[config.mk]
export PLATFORM = asap7
export DESIGN_NAME = alu_seq
export DESIGN_NICKNAME = d
export VERILOG_FILES = /design/src/rtl/alu_seq.sv
export SDC_FILE = /design/constraint.sdc
export NUM_CORES = 1
export LEC_CHECK = 0
export BUFFER_PORTS_ARGS = -buffer_cell BUFx2_ASAP7_75t_R
export CORE_AREA = 1 1 23.1 23.3
export CORNER = BC
export DETAILED_ROUTE_END_ITERATION = 16
export DIE_AREA = 0 0 24.1 24.3
export MAX_ROUTING_LAYER = M5
export PLACE_DENSITY = 0.82
export RECOVER_POWER = 50
export SYNTH_ARGS = -nofsm -noshare
export SYNTH_HDL_FRONTEND = slang
export SYNTH_SLANG_ARGS = --single-unit
[constraint.sdc]
# times in ps, capacitances in fF
create_clock -name clk -period 570 [get_ports clk]
set_input_delay 114 -clock clk [delete_from_list [all_inputs] [get_ports clk]]
set_output_delay 114 -clock clk [all_outputs]
set_load 5 [all_outputs]
[src/rtl/alu_seq.sv]
// Multi-cycle ALU: single-cycle arithmetic/logic ops plus iterative shift-add
// multiply and restoring unsigned divide, with valid/ready on both sides.
module alu_seq #(
  parameter int N = 32
) (
  input  logic         clk,
  input  logic         rst,
  input  logic         in_valid,
  output logic         in_ready,
  input  logic [N-1:0] A,
  input  logic [N-1:0] B,
  input  logic [2:0]   Sel,
  output logic         out_valid,
  input  logic         out_ready,
  output logic [N-1:0] Out,
  output logic [3:0]   flag
);

  localparam int CW = $clog2(N) + 1;

  typedef enum logic [1:0] {IDLE, MUL, DIV, DONE} state_t;

  state_t          state, state_next;
  logic [N-1:0]    a_r, b_r;
  logic [2*N-1:0]  acc, acc_next;
  logic [CW-1:0]   cnt;
  logic            accept, last;

  logic [N:0]      sum_add, sum_sub, mul_sum, div_shift, div_diff;
  logic [N-1:0]    alu_res, it_res;
  logic            alu_c, alu_v, it_c, it_v;

  assign in_ready  = (state == IDLE);
  assign out_valid = (state == DONE);
  assign accept    = in_valid && (state == IDLE);
  assign last      = (cnt == CW'(N - 1));

  // Single-cycle ops, evaluated directly on the presented operands.
  always_comb begin
    sum_add = {1'b0, A} + {1'b0, B};
    sum_sub = {1'b0, A} + {1'b0, ~B} + (N+1)'(1);
    alu_res = '0;
    alu_c   = 1'b0;
    alu_v   = 1'b0;
    case (Sel)
      3'b000: begin
        alu_res = sum_add[N-1:0];
        alu_c   = sum_add[N];
        alu_v   = (A[N-1] == B[N-1]) && (sum_add[N-1] != A[N-1]);
      end
      3'b001: begin
        alu_res = sum_sub[N-1:0];
        alu_c   = sum_sub[N];
        alu_v   = (A[N-1] != B[N-1]) && (sum_sub[N-1] != A[N-1]);
      end
      3'b010:  alu_res = A & B;
      3'b011:  alu_res = A | B;
      3'b101:  alu_res = B;
      3'b111:  alu_res = A ^ B;
      default: alu_res = '0;
    endcase
  end

  // acc is {high product, multiplier} for MUL and {remainder, quotient} for DIV.
  always_comb begin
    mul_sum   = {1'b0, acc[2*N-1:N]} + (acc[0] ? {1'b0, a_r} : '0);
    div_shift = {acc[2*N-1:N], acc[N-1]};
    div_diff  = div_shift - {1'b0, b_r};
    acc_next  = acc;
    it_res    = '0;
    it_c      = 1'b0;
    it_v      = 1'b0;
    case (state)
      MUL: begin
        acc_next = {mul_sum, acc[N-1:1]};
        it_res   = acc_next[N-1:0];
        it_c     = |acc_next[2*N-1:N];
      end
      DIV: begin
        if (!div_diff[N])
          acc_next = {div_diff[N-1:0], acc[N-2:0], 1'b1};
        else
          acc_next = {div_shift[N-1:0], acc[N-2:0], 1'b0};
        it_v   = (b_r == '0);
        it_res = it_v ? '1 : acc_next[N-1:0];
      end
      default: ;
    endcase
  end

  always_comb begin
    state_next = state;
    case (state)
      IDLE: if (accept) begin
        case (Sel)
          3'b100:  state_next = MUL;
          3'b110:  state_next = DIV;
          default: state_next = DONE;
        endcase
      end
      MUL, DIV: if (last) state_next = DONE;
      DONE:     if (out_ready) state_next = IDLE;
      default:  state_next = IDLE;
    endcase
  end

  always_ff @(posedge clk) begin
    if (rst) state <= IDLE;
    else     state <= state_next;
  end

  always_ff @(posedge clk) begin
    if (rst) begin
      a_r  <= '0;
      b_r  <= '0;
      acc  <= '0;
      cnt  <= '0;
      Out  <= '0;
      flag <= '0;
    end else begin
      case (state)
        IDLE: if (accept) begin
          a_r <= A;
          b_r <= B;
          cnt <= '0;
          acc <= {{N{1'b0}}, (Sel == 3'b110) ? A : B};
          if (Sel != 3'b100 && Sel != 3'b110) begin
            Out  <= alu_res;
            flag <= {alu_res[N-1], (alu_res == '0), alu_c, alu_v};
          end
        end
        MUL, DIV: begin
          acc <= acc_next;
          cnt <= cnt + CW'(1);
          if (last) begin
            Out  <= it_res;
            flag <= {it_res[N-1], (it_res == '0), it_c, it_v};
          end
        end
        default: ;
      endcase
    end
  end

endmodule

Word-level counts from Yosys, hierarchy flattened
Cells that the tools add are included.
{ "op_classes": {"add_sub_neg": 6, "n_eq_ne": 22, "muxes": 28, "n_bitwise": 4, "n_reduce_logical": 17} }
{ "ops": {"columns": ["op", "count"], "rows": [
  ["case mux 64 bit (2 select lines)", 2],
  ["2-to-1 mux 32 bit", 6],
  ["case mux 32 bit (6 select lines)", 1],
  ["2-to-1 mux 64 bit", 2],
  ["case mux 32 bit (2 select lines)", 2],
  ["adder 32 x 32 -> 33 bit", 3],
  ["zero test 32 bit", 3],
  ["adder 33 x 1 -> 33 bit (second input constant)", 1],
  ["subtractor 33 x 32 -> 33 bit", 1],
  ["AND 32 bit", 1],
  ["NOT 32 bit", 1],
  ["OR 32 bit", 1],
  ["OR reduction 32 bit", 1],
  ["bitwise XOR 32 bit", 1],
  ["equality test 3 bit (second input constant)", 4],
  ["2-to-1 mux 4 bit", 3],
  ["case mux 6 bit (2 select lines)", 1],
  ["!= test 3 bit (second input constant)", 3],
  ["case mux 4 bit (2 select lines)", 1],
  ["adder 6 x 1 -> 6 bit (second input constant)", 1],
  ["equality test 3 x 2 -> 1 bit (second input constant)", 2],
  ["equality test 6 x 5 -> 1 bit (second input constant)", 1],
  ["2-to-1 mux 2 bit", 3],
  ["2-to-1 mux 6 bit", 1],
  ["19 further kinds", 31]
]} }
{ "totals": {"register_bits": 172, "in_bits": 71, "output_inout_bits": 38, "wordCells": 84} }

Longest topological paths before layout
Gate-level depths: netlist of the first run.
{ "depth": {"ltp_word": 9, "mapped_depth": 19, "ltp_nobuf": 15} }

Worst setup path after synthesis of the first run
OpenSTA, ideal clock, no wires.
{ "synth_path": {"path_kind": "input to register", "from": "in A[1]", "to": "reg flag[2]", "setup_ps": 13.4, "arrival_ps": 443.8, "t_required_ps": 556.6, "slack_ps": 112.8, "path_stages": 15, "n_path_buf": 1, "path_cell_list": "BUFx6f > INVx1 > FAx1 > OR2x2 > AO221x1 > AO21x1 > AO31x2 > AO21x1 > XNOR2x2 > AO221x1 > OR5x1 > OR5x1 > OR5x1 > OR4x1 > AOI221x1"} }
{ "synth_between": {"elab_chain_len": 7} }
{ "synth_lines": {"columns": ["element", "line", "rtl"], "rows": [
  ["start: declaration", "10", "input logic [N-1:0] A,"],
  ["adder 32 x 32 -> 33 bit", "41", "sum_sub = {1'b0, A} + {1'b0, ~B} + (N+1)'(1);"],
  ["adder 33 x 1 -> 33 bit", "41", null],
  ["case mux 32 bit (6 select lines) *", "45", "case (Sel)"],
  ["zero test 32 bit *", "129", "flag <= {alu_res[N-1], (alu_res == '0), alu_c, alu_v};"],
  ["2-to-1 mux 4 bit *", "127", "if (Sel != 3'b100 && Sel != 3'b110) begin"],
  ["2-to-1 mux 4 bit *", "122", "IDLE: if (accept) begin"],
  ["case mux 4 bit (2 select lines) *", "121", "case (state)"],
  ["end signal: assignment", "129", null],
  ["end signal: assignment", "137", "flag <= {it_res[N-1], (it_res == '0), it_c, it_v};"],
  ["end: declaration", "16", "output logic [3:0] flag"]
]} }
Mark *: on every way between the ends. The rest lies on a longest branch, timed or not. The select of a mux whose other input is x is not followed.
A chain may end at the register's enable or synchronous reset.

Final worst setup path of the first run
{ "layout_path": {"from": "reg acc[0]", "to": "reg flag[1]"} }
{ "layout_between": {"elab_chain_len": 6} }
{ "layout_lines": {"columns": ["element", "line", "rtl"], "rows": [
  ["start: declaration", "25", "logic [2*N-1:0] acc, acc_next;"],
  ["start signal: assignment", "126", "acc <= {{N{1'b0}}, (Sel == 3'b110) ? A : B};"],
  ["start signal: assignment", "133", "acc <= acc_next;"],
  ["2-to-1 mux 32 bit", "66", "mul_sum = {1'b0, acc[2*N-1:N]} + (acc[0] ? {1'b0, a_r} : '0);"],
  ["adder 32 x 32 -> 33 bit", "66", null],
  ["OR reduction 32 bit", "77", "it_c = |acc_next[2*N-1:N];"],
  ["2-to-1 mux 1 bit", "73", "case (state)"],
  ["2-to-1 mux 4 bit", "135", "if (last) begin"],
  ["case mux 4 bit (2 select lines)", "121", null]
]} }
No other way between the ends. The select of a mux whose other input is x is not followed.

==> impl_metrics.ini, run 1 <==
[worst_setup_path]
worstSetupEndpointType = flop
crit_path_max_fanout = 53
crit_arrival_ps = 514
crit_required_ps = 623
cp_top_family = simple AND/OR/NAND/NOR gates
path_buf_inv = 2
cp-start-kind = flop
crit_path_frequent_cell = AND5x1
cpMaxStageDelayCell = DFFHQNx2
critical_path_class = reg2reg
cp_cell_sequence = BUFx6f -> INVx2 -> NAND2x1 -> AOI22x1 -> AO211x2 -> AND4x1 -> OA21x2 -> OA211x2 -> AND5x1 -> AND5x1 -> AND5x1 -> AO31x2 -> AOI221x1
critical-path-max-stage-delay_ps = 63

[drt]
routedWlPerCell_um = 3.02
drc_errors = 0
routed_via_density = 9.36
wl_um = 7980
drtIter0Drc = 769
vias = 24700
drt-pass1-iter-count = 4
ant_nets = 0

[placed_design]
placed_cells_incl_taps = 2613
place_congestion = 0.750
dpl_cell_area_um2 = 295
place_ws_ps = 73.0
io_buffer_count = 108
post-dp-hpwl_um = 6190

[finish]
multi_input_area_um2 = 223
final_area_um2 = 303
drive_gt1_share_pct = 45.3
final_util_pct = 62.2
fin_nets = 2543
antenna_cells = 0
ff_latch_area_um2 = 49.9
fillCellCount = 2405
area_growth_pct = 1.96
finalNonFillerCells = 2644

[synth]
synth.distinct_cells = 45
yosysWarnings = 1
ys_seq_elements = 171
yosysSeqAreaShare_pct = 16.8
async_flop_share_pct = 0
synth_nets = 2622
avgSynthCellArea_um2 = 0.117
synth_common_cells = AO21x1 (242), AND2x2 (236), BUFx2 (207)
syn_inst = 2547
synth_most_common_cell = AO21x1
synth.area.top_cells = DFFHQNx1 (17%), XNOR2x2 (9.4%), OA211x2 (7.6%)
synth_ff_type = DFFHQNx1
netlist_area_um2 = 297
synth_top_area_share_pct = 16.8
synth_top_cell_by_area = DFFHQNx1

[cts]
cts-root-buf = BUFx8
clk_latency_ps = 63
clockBufferDepth = 2
cts_resized = 0
htree_levels = 4
cts_tree = built
cts_inserted_buffers = 17
cts.reportedPaths.clkPinSlew_ps = 11
cts.sinks = 171
cts_setup_buffers = 0
ctsHoldBuffers = 0

[power_and_ir_drop]
p_leak_nw = 210
total_power_mw = 5.11
max-vdd-ir-drop_mv = 7.68
powerDensity_nw_per_um2 = 16800

[timing]
fin_crit_sh_pct = 80.9
fin_skew_ps = 7.38
fin_crit_ps = 461
max_freq_mhz = 2170
relSlewSlack_pct = -44.0
timing.hold.ws_ps = 42.8
hold_violations = 0
report.final.slew_viol_count = 99
fin_ws_ps = 109
tightestPinTransition_ps = 461
tns_ps = 0
rsz0062_at_grt = false
setup_violations = 0

[die]
rows = 82
core_area_um2 = 488
io_pins = 109
dieWidth_um = 24.1
die_height_um = 24.3
fp.dieArea_um2 = 586
initial_core_util_pct = 61.0

[run_status]
violations = capacitance limit, slew limit
status = finished, violations left

[job]
cap_violations = 1

[grt]
globalRouteTotalUtil_pct = 20.6
grt_pass1_wl_um = 11800
grt_pass1_vias = 21500
grt_max_degree = 99
grt_overflow_total = 0

[hold_path]
hold_path_class = reg2reg
==> worst paths after layout <==
path,start,endpoint,slack [ps],cells past startpoint
hold reg to reg,Out[12]$_SDFFE_PP0P_,Out[12]$_SDFFE_PP0P_,43,1
setup reg to reg,acc[0]$_SDFFE_PP0P_,flag[1]$_SDFFE_PP0P_,109,13
setup / recovery,acc[0]$_SDFFE_PP0P_,flag[1]$_SDFFE_PP0P_,109,13
hold / removal,Out[12]$_SDFFE_PP0P_,Out[12]$_SDFFE_PP0P_,43,1
==> registers in the layout, summed over array words and instances, names as in the netlist <==
name and cells:
acc 64, Out 32, a_r 32, b_r 32, cnt 6, flag 3, state 2
==> power by group <==
part           total, mW  leakage, nW  internal, mW  switching, mW
registers           1.05         27.7         0.760          0.295
clock network      0.547         7.09         0.324          0.224
logic               3.50          175          1.88           1.63
==> worst register-to-register path, stage by stage (launching register included) <==
cell,delay [ps]
DFFHQNx2,63
BUFx6f,37
INVx2,70
NAND2x1,15
AOI22x1,19
AO211x2,37
AND4x1,40
OA21x2,24
OA211x2,19
AND5x1,30
AND5x1,32
AND5x1,33
AO31x2,20
AOI221x1,13
==> per-layer routing <==
layer	share of wire (%)	up-vias	wire length [µm]	track usage, %
M1	-	8938	-	-
M2	32	13400	2550	35.4
M3	52	2191	4130	35.0
M4	13	239	1030	2.23
M5	3.3	0	260	3.43
M6	0	0	0	-
M7	0	-	0	-
==> cell usage in the layout (no fill, tap or decap), types with 25 or more instances in the layout <==
| master | instances |
|---|---|
| AND2x2 | 236 |
| AND3x1 | 74 |
| AND4x1 | 29 |
| AO21x1 | 241 |
| AO221x1 | 37 |
| AO22x1 | 39 |
| AO32x1 | 41 |
| AOI211x1 | 27 |
| AOI21x1 | 37 |
| BUFx2 | 110 |
| DFFHQNx1 | 170 |
| INVx1 | 170 |
| MAJx2 | 64 |
| NAND2x1 | 189 |
| NOR2x1 | 95 |
| OA211x2 | 195 |
| OA21x2 | 92 |
| OAI21x1 | 39 |
| OAI22x1 | 33 |
| OR2x2 | 57 |
| OR3x1 | 68 |
| OR4x1 | 25 |
| XNOR2x2 | 175 |
| XOR2x2 | 62 |
==> kinds of logic after synthesis <==
family	after synthesis	synth area share [%]
adder cells (fa/ha/maj)	68	3.10
buffers and inverters	399	8.30
XOR/XNOR	240	13.0
AND/OR/NAND/NOR	798	24.0
AO/OA/AOI/OAI	871	34.9
flip-flops	171	16.8
==> final cells by class <==
type	count	area share, %
Tap cell	164	1.58
Timing Repair Buffer	127	3.17
Multi-Input combinational cell	1977	73.5
Clock inverter	10	0.711
Clock buffer	21	2.02
Inverter	174	2.53
Sequential cell	171	16.4
(Power assumes the default switching activity.)
==> run 2, diff against run 1 <==
--- a/config.mk
+++ b/config.mk
@@ -6,12 +6,12 @@
 export NUM_CORES = 1
 export LEC_CHECK = 0
 export BUFFER_PORTS_ARGS = -buffer_cell BUFx2_ASAP7_75t_R
-export CORE_AREA = 1 1 23.1 23.3
+export CORE_AREA = 1 1 24 24.2
 export CORNER = BC
 export DETAILED_ROUTE_END_ITERATION = 16
-export DIE_AREA = 0 0 24.1 24.3
+export DIE_AREA = 0 0 25 25.2
 export MAX_ROUTING_LAYER = M5
-export PLACE_DENSITY = 0.82
+export PLACE_DENSITY = 0.79
 export RECOVER_POWER = 50
 export SYNTH_ARGS = -nofsm -noshare
 export SYNTH_HDL_FRONTEND = slang
==> constraint.sdc (replaced) <==
# times in ps, capacitances in fF
create_clock -name clk -period 390 [get_ports clk]
set_input_delay 78 -clock clk [delete_from_list [all_inputs] [get_ports clk]]
set_output_delay 78 -clock clk [all_outputs]
set_load 5 [all_outputs]
==> run 2 against run 1 <==
Against the previous run:
- the run now ends clean
- clock power rose by 47%
- die area rose by 7.6%
- setup slack got worse by 100 ps
- core utilization rose by 0.72 points
- final cell count rose by 11%
- first-iteration DRC count fell by 4.7%
- critical path type unchanged
==> impl_metrics.ini, run 2 (synthesis results as in run 1) <==
[finish]
regMostFlops = acc
antenna_cells = 0
finalNonFillerCells = 2935
drive_gt1_share_pct = 51.3
area_growth_pct = 11.4
mostFrequentLayoutCell = BUFx3
fin_nets = 2827
final_util_pct = 62.9
final_cell_mix = BUFx3 (271), AO21x1 (241), AND2x2 (235)
final_area_um2 = 331
largest_reg_flops = 64

[hold_path]
holdPathStages = 3
hold_path_end = acc[55]$_SDFFE_PP0P_
hold_path_class = in2reg
holdCritStartpoint = rst

[cts]
clk_latency_ps = 65
clockBufferDepth = 2
cts.sinks = 171
cts.reportedPaths.clkPinSlew_ps = 14
cts_inserted_buffers = 17
cts-root-buf = BUFx8
cts_tree = built
htree_levels = 4

[worst_setup_path]
cp_cell_sequence = OR3x1 -> INVx1 -> FAx1 -> OA21x2 -> OA33x2 -> AND2x2 -> XNOR2x2 -> AND4x1 -> AND5x2 -> AND5x1 -> AND5x1 -> AND5x1 -> AO31x2 -> AOI221x1
crit_path_frequent_cell = AND5x1
crit_arrival_ps = 440
reg2reg_from = acc[0]$_SDFFE_PP0P_
startpoint = acc[0]$_SDFFE_PP0P_
path_buf_inv = 1
critical_path_class = reg2reg
reg2reg_to = flag[1]$_SDFFE_PP0P_
critical-path-max-stage-delay_ps = 47
cpMaxStageDelayCell = DFFHQNx2
worstSetupEndpointType = flop
crit_required_ps = 445
crit_path_max_fanout = 4
cp-start-kind = flop
cp.depth = 14
cp_top_family = simple AND/OR/NAND/NOR gates
r2r_slack_ps = 5
rr_worst_depth = 14

[job]
cap_violations = 0

[drt]
dr_wl_m4_um = 1210
wl_um = 8390
vias = 25900
ant_nets = 0
routed_via_density = 8.84
routedWlPerCell_um = 2.86
drt-pass1-iter-count = 6
wl_m2_um = 2710
drc_errors = 0
dr_wl_m3_um = 4200
drtIter0Drc = 733

[run_status]
status = complete, no violations

[placed_design]
place_congestion = 0.679
dpl_cell_area_um2 = 321
io_buffer_count = 108
placed_cells_incl_taps = 2897
place_ws_ps = -39.2
post-dp-hpwl_um = 6660

[timing]
report.final.slew_viol_count = 0
setup_violations = 0
max_freq_mhz = 2600
relSlewSlack_pct = 37.9
fin_skew_ps = 8.90
tightestPinTransition_ps = 199
tns_ps = 0
rsz0062_at_grt = true
hold_violations = 0
fin_crit_ps = 385
fin_ws_ps = 4.97
fin_crit_sh_pct = 98.7

[grt]
globalRouteTotalUtil_pct = 20.3
grt_pass1_wl_um = 12500
grt_pass1_vias = 22700
grt_max_degree = 119
grt_overflow_total = 0

[power_and_ir_drop]
combPwrFrac_pct = 71.3
powerDensity_nw_per_um2 = 23600
p_int_mw = 4.52
max-vdd-ir-drop_mv = 12.4
p_clk_share_pct = 10.3
p_sw_share_pct = 42.1
switching_power_mw = 3.28
p_leak_nw = 235
pwr-share-seq_pct = 18.4

[die]
rows = 85
io_pins = 109
dieWidth_um = 25
initial_core_util_pct = 56.5
die_height_um = 25.2
fp.dieArea_um2 = 630
core_area_um2 = 527
-- run 2: cell types whose count changed in the layout (fill, tap and decap cells not counted), sizes merged --
cell and delta:
BUF +281, CKINVDC +5, INV -1
-- run 2: cell type report --
type	count	area [µm²]
multi-input combinational	1977	224
fill	2600	195
sequential	171	49.9
timing repair buffer	411	35.8
inverter	174	7.79
clock buffer	18	5.42
tap	170	4.96
clock inverter	14	3.88
-- run 2: stage by stage --
| stage | hold WS [ps] | power, mW |
|---|---|---|
| after floorplan | 39.0 | 6.15 |
| after global placement | 40.5 | 6.81 |
| after detailed placement | 41.2 | 6.86 |
| after CTS | 36.9 | 7.68 |
| after global routing | 38.8 | 7.97 |
| final | 39.9 | 7.81 |
-- run 2: worst max path at each step --
| stage | to |
|---|---|
| after CTS | acc[49]$_SDFFE_PP0P_ |
| after global placement | flag[2]$_SDFFE_PP0P_ |
| after global routing | flag[1]$_SDFFE_PP0P_ |
| final | flag[1]$_SDFFE_PP0P_ |
| after floorplan | flag[1]$_SDFFE_PP0P_ |
| after detailed placement | flag[2]$_SDFFE_PP0P_ |
-- run 2: timing repair --
action	in CTS	in global routing
pin swaps	1	10
hold buffers	0	0
gates resized for setup	0	9
endpoints found under the setup margin	2	21
cloned	0	0
setup buffers	1	5
-- run 2: per-layer routing --
layer,up-vias,track usage [%],share of wire [%]
M7,-,-,0
M3,2219,33.0,50
M5,0,3.47,3.3
M2,14000,35.6,32
M4,217,3.50,14
M1,9507,-,-
M6,0,-,0
-- run 2: worst reg2reg max path: stages (launching register included) --
cell,delay [ps]
DFFHQNx2,47
OR3x1,26
INVx1,11
FAx1,28
OA21x2,27
OA33x2,31
AND2x2,17
XNOR2x2,22
AND4x1,24
AND5x2,31
AND5x1,27
AND5x1,28
AND5x1,32
AO31x2,19
AOI221x1,11
-- run 2: power by group through the flow --
stage / Sequential, mW / Combinational (mW) / Clock, mW
6_report: 1.43 / 5.57 / 0.802
5_1_grt: 1.45 / 5.71 / 0.820
4_1_cts: 1.43 / 5.45 / 0.802
3_5_place_dp: 1.45 / 5.42 / 0
3_3_place_gp: 1.44 / 5.37 / 0
2_1_floorplan: 1.32 / 4.83 / 0
==> run 3, diff against run 2 <==
--- a/config.mk
+++ b/config.mk
@@ -5,11 +5,12 @@
 export SDC_FILE = /design/constraint.sdc
 export NUM_CORES = 1
 export LEC_CHECK = 0
+export ABC_AREA = 1
 export BUFFER_PORTS_ARGS = -buffer_cell BUFx2_ASAP7_75t_R
-export CORE_AREA = 1 1 24 24.2
+export CORE_AREA = 1 1 24.9 25.1
 export CORNER = BC
 export DETAILED_ROUTE_END_ITERATION = 16
-export DIE_AREA = 0 0 25 25.2
+export DIE_AREA = 0 0 25.9 26.1
 export MAX_ROUTING_LAYER = M5
 export PLACE_DENSITY = 0.79
 export RECOVER_POWER = 50
==> run 3 against run 2 <==
Against the previous run:
- via count down 0.14%
- synthesized cell count up 17%
- worst hold slack worse by 4.4 ps
- critical path depth up 3
- power down 4.4%
- wire length up 0.46%
- final cell count up 9.5%
- global-route usage down 1.0 points
- first-iteration DRC count down 37%
- fmax up 6.6%
- largest power group unchanged
==> impl_metrics.ini, run 3 <==
[worst_setup_path]
crit_path_max_fanout = 16
cp-start-kind = flop
worstSetupEndpointType = flop
crit_arrival_ps = 406
crit_required_ps = 435
critical_path_class = reg2reg

[timing]
timing.hold.ws_ps = 35.5
report.final.slew_viol_count = 0
tightestPinTransition_ps = 222
fin_ws_ps = 28.8
relSlewSlack_pct = 30.5
fin_crit_sh_pct = 92.6
max_freq_mhz = 2770
fin_crit_ps = 361
fin_skew_ps = 7.24
hold_violations = 0
tns_ps = 0
rsz0062_at_grt = false
setup_violations = 0

[power_and_ir_drop]
powerDensity_nw_per_um2 = 22100
p_leak_nw = 219
max-vdd-ir-drop_mv = 10.4

[finish]
area_growth_pct = 4.52
mostFrequentLayoutCell = INVx1
finalNonFillerCells = 3213
final_util_pct = 59.5
fillCellCount = 2904
antenna_cells = 0
fin_nets = 3100
largest_reg_flops = 64
drive_gt1_share_pct = 29.3
regMostFlops = acc
final_cell_mix = INVx1 (430), NOR2x1 (316), NAND2x1 (286)

[cts]
clk_latency_ps = 62
cts_resized = 0
htree_levels = 4
cts.reportedPaths.clkPinSlew_ps = 13
cts-root-buf = BUFx8
cts_inserted_buffers = 17
cts.sinks = 171
cts_tree = built
clockBufferDepth = 2
ctsHoldBuffers = 0
cts_setup_buffers = 0

[drt]
drt-pass1-iter-count = 4
dr_wl_m4_um = 1010
wl_m2_um = 2750
routedWlPerCell_um = 2.62
top_layer = M5
dr_wl_m3_um = 4340
drc_errors = 0
ant_nets = 0
vias = 25900
routed_via_density = 8.06
wl_um = 8430
drtIter0Drc = 459

[run_status]
status = complete, no violations

[grt]
globalRouteTotalUtil_pct = 19.3
grt_overflow_total = 0
grt_max_degree = 70
grt_pass1_wl_um = 12700
grt_pass1_vias = 23600

[synth]
synth.area.top_cells = DFFHQNx1 (15%), AOI21x1 (9.6%), NOR2x1 (8.6%)
syn_inst = 2991
synth_top_cell_by_area = DFFHQNx1
yosysSeqAreaShare_pct = 15.4
synth_ff_type = DFFHQNx1
synth_common_cells = INVx1 (431), NOR2x1 (316), NAND2x1 (286)
synth.distinct_cells = 49
yosysWarnings = 1
synth_most_common_cell = INVx1
ys_seq_elements = 171
async_flop_share_pct = 0
synth_nets = 3066
netlist_area_um2 = 323
synth_top_area_share_pct = 15.4
avgSynthCellArea_um2 = 0.108

[die]
initial_core_util_pct = 56.9
rows = 88
io_pins = 109
fp.dieArea_um2 = 676
die_height_um = 26.1
core_area_um2 = 567
dieWidth_um = 25.9

[placed_design]
place_congestion = 0.756
place_ws_ps = 26.0
io_buffer_count = 108
placed_cells_incl_taps = 3182
post-dp-hpwl_um = 7010

[hold_path]
hold_path_class = in2reg

[job]
cap_violations = 0
==> run 3: cell count changes after synthesis, sizes merged, moves of 64 or more <==
| cell | previous run | this run |
|---|---|---|
| OR3 | 68 | 4 |
| NOR2 | 95 | 349 |
| INV | 174 | 456 |
| AOI21 | 37 | 265 |
| XNOR2 | 178 | 57 |
| NAND2 | 191 | 309 |
| OAI21 | 39 | 198 |
| OA211 | 195 | 18 |
| BUF | 225 | 141 |
| OA21 | 92 | 228 |
==> run 3: kinds of logic after synthesis <==
group | Yosys count | share of synthesized area (%)
xor+xnor | 157 | 7.82
flops | 171 | 15.4
simple gates | 981 | 29.1
compound gates | 1070 | 37.1
buf+inv | 597 | 9.89
fa+ha+maj | 15 | 0.700
==> run 3: worst paths after layout <==
check / startpoint / end / slack, ps / cells past startpoint
setup reg to reg: b_r[0]$_SDFFE_PP0P_ / acc[32]$_SDFFE_PP0P_ / 29 / 17
hold / removal: A[0] / a_r[0]$_SDFFE_PP0P_ / 36 / 2
hold reg to reg: a_r[14]$_SDFFE_PP0P_ / a_r[14]$_SDFFE_PP0P_ / 38 / 1
setup / recovery: b_r[0]$_SDFFE_PP0P_ / acc[32]$_SDFFE_PP0P_ / 29 / 17
==> run 3: metal layers <==
metal	global-route usage [%]	up-vias
M1	-	9865
M2	32.6	14000
M3	32.6	1861
M4	2.42	218
M5	3.95	0
M6	-	0
M7	-	-
==> run 3: where the power goes <==
group          switching [mW]  internal, mW  total (mW)
clock                   0.314         0.562       0.877
sequential              0.244          1.10        1.34
combinational            2.92          2.32        5.24
total                    3.48          3.98        7.46
==> run 3: worst max-delay path: stages (launching register included) <==
cell	delay (ps)
DFFHQNx1	39
INVx1	14
NAND2x1	19
FAx1	18
INVx1	13
AND2x2	18
OAI22x1	14
OAI21x1	19
NAND2x1	12
AND2x2	21
NOR2x1	9
NOR2x1	12
XOR2x2	47
BUFx3	26
NAND2x1	8
XOR2x2	24
OAI21x1	8
AOI21x1	10
==> run 3: metrics by stage <==
stage,instance area (µm²),power (mW)
floorplan,323,6.00
global placement,329,6.46
detailed placement,329,6.51
CTS,338,7.40
global route,337,7.65
finish,337,7.46
==> run 3: layout make-up <==
type,instances,area (µm²),area share [%]
clock buffers,25,7.48,2.22
flip-flops and latches,171,49.9,14.8
well taps,176,5.13,1.52
clock inverters,6,1.08,0.320
inverters,456,20.4,6.05
multi-input cells,2223,241,71.4
repair buffers,156,12.4,3.67
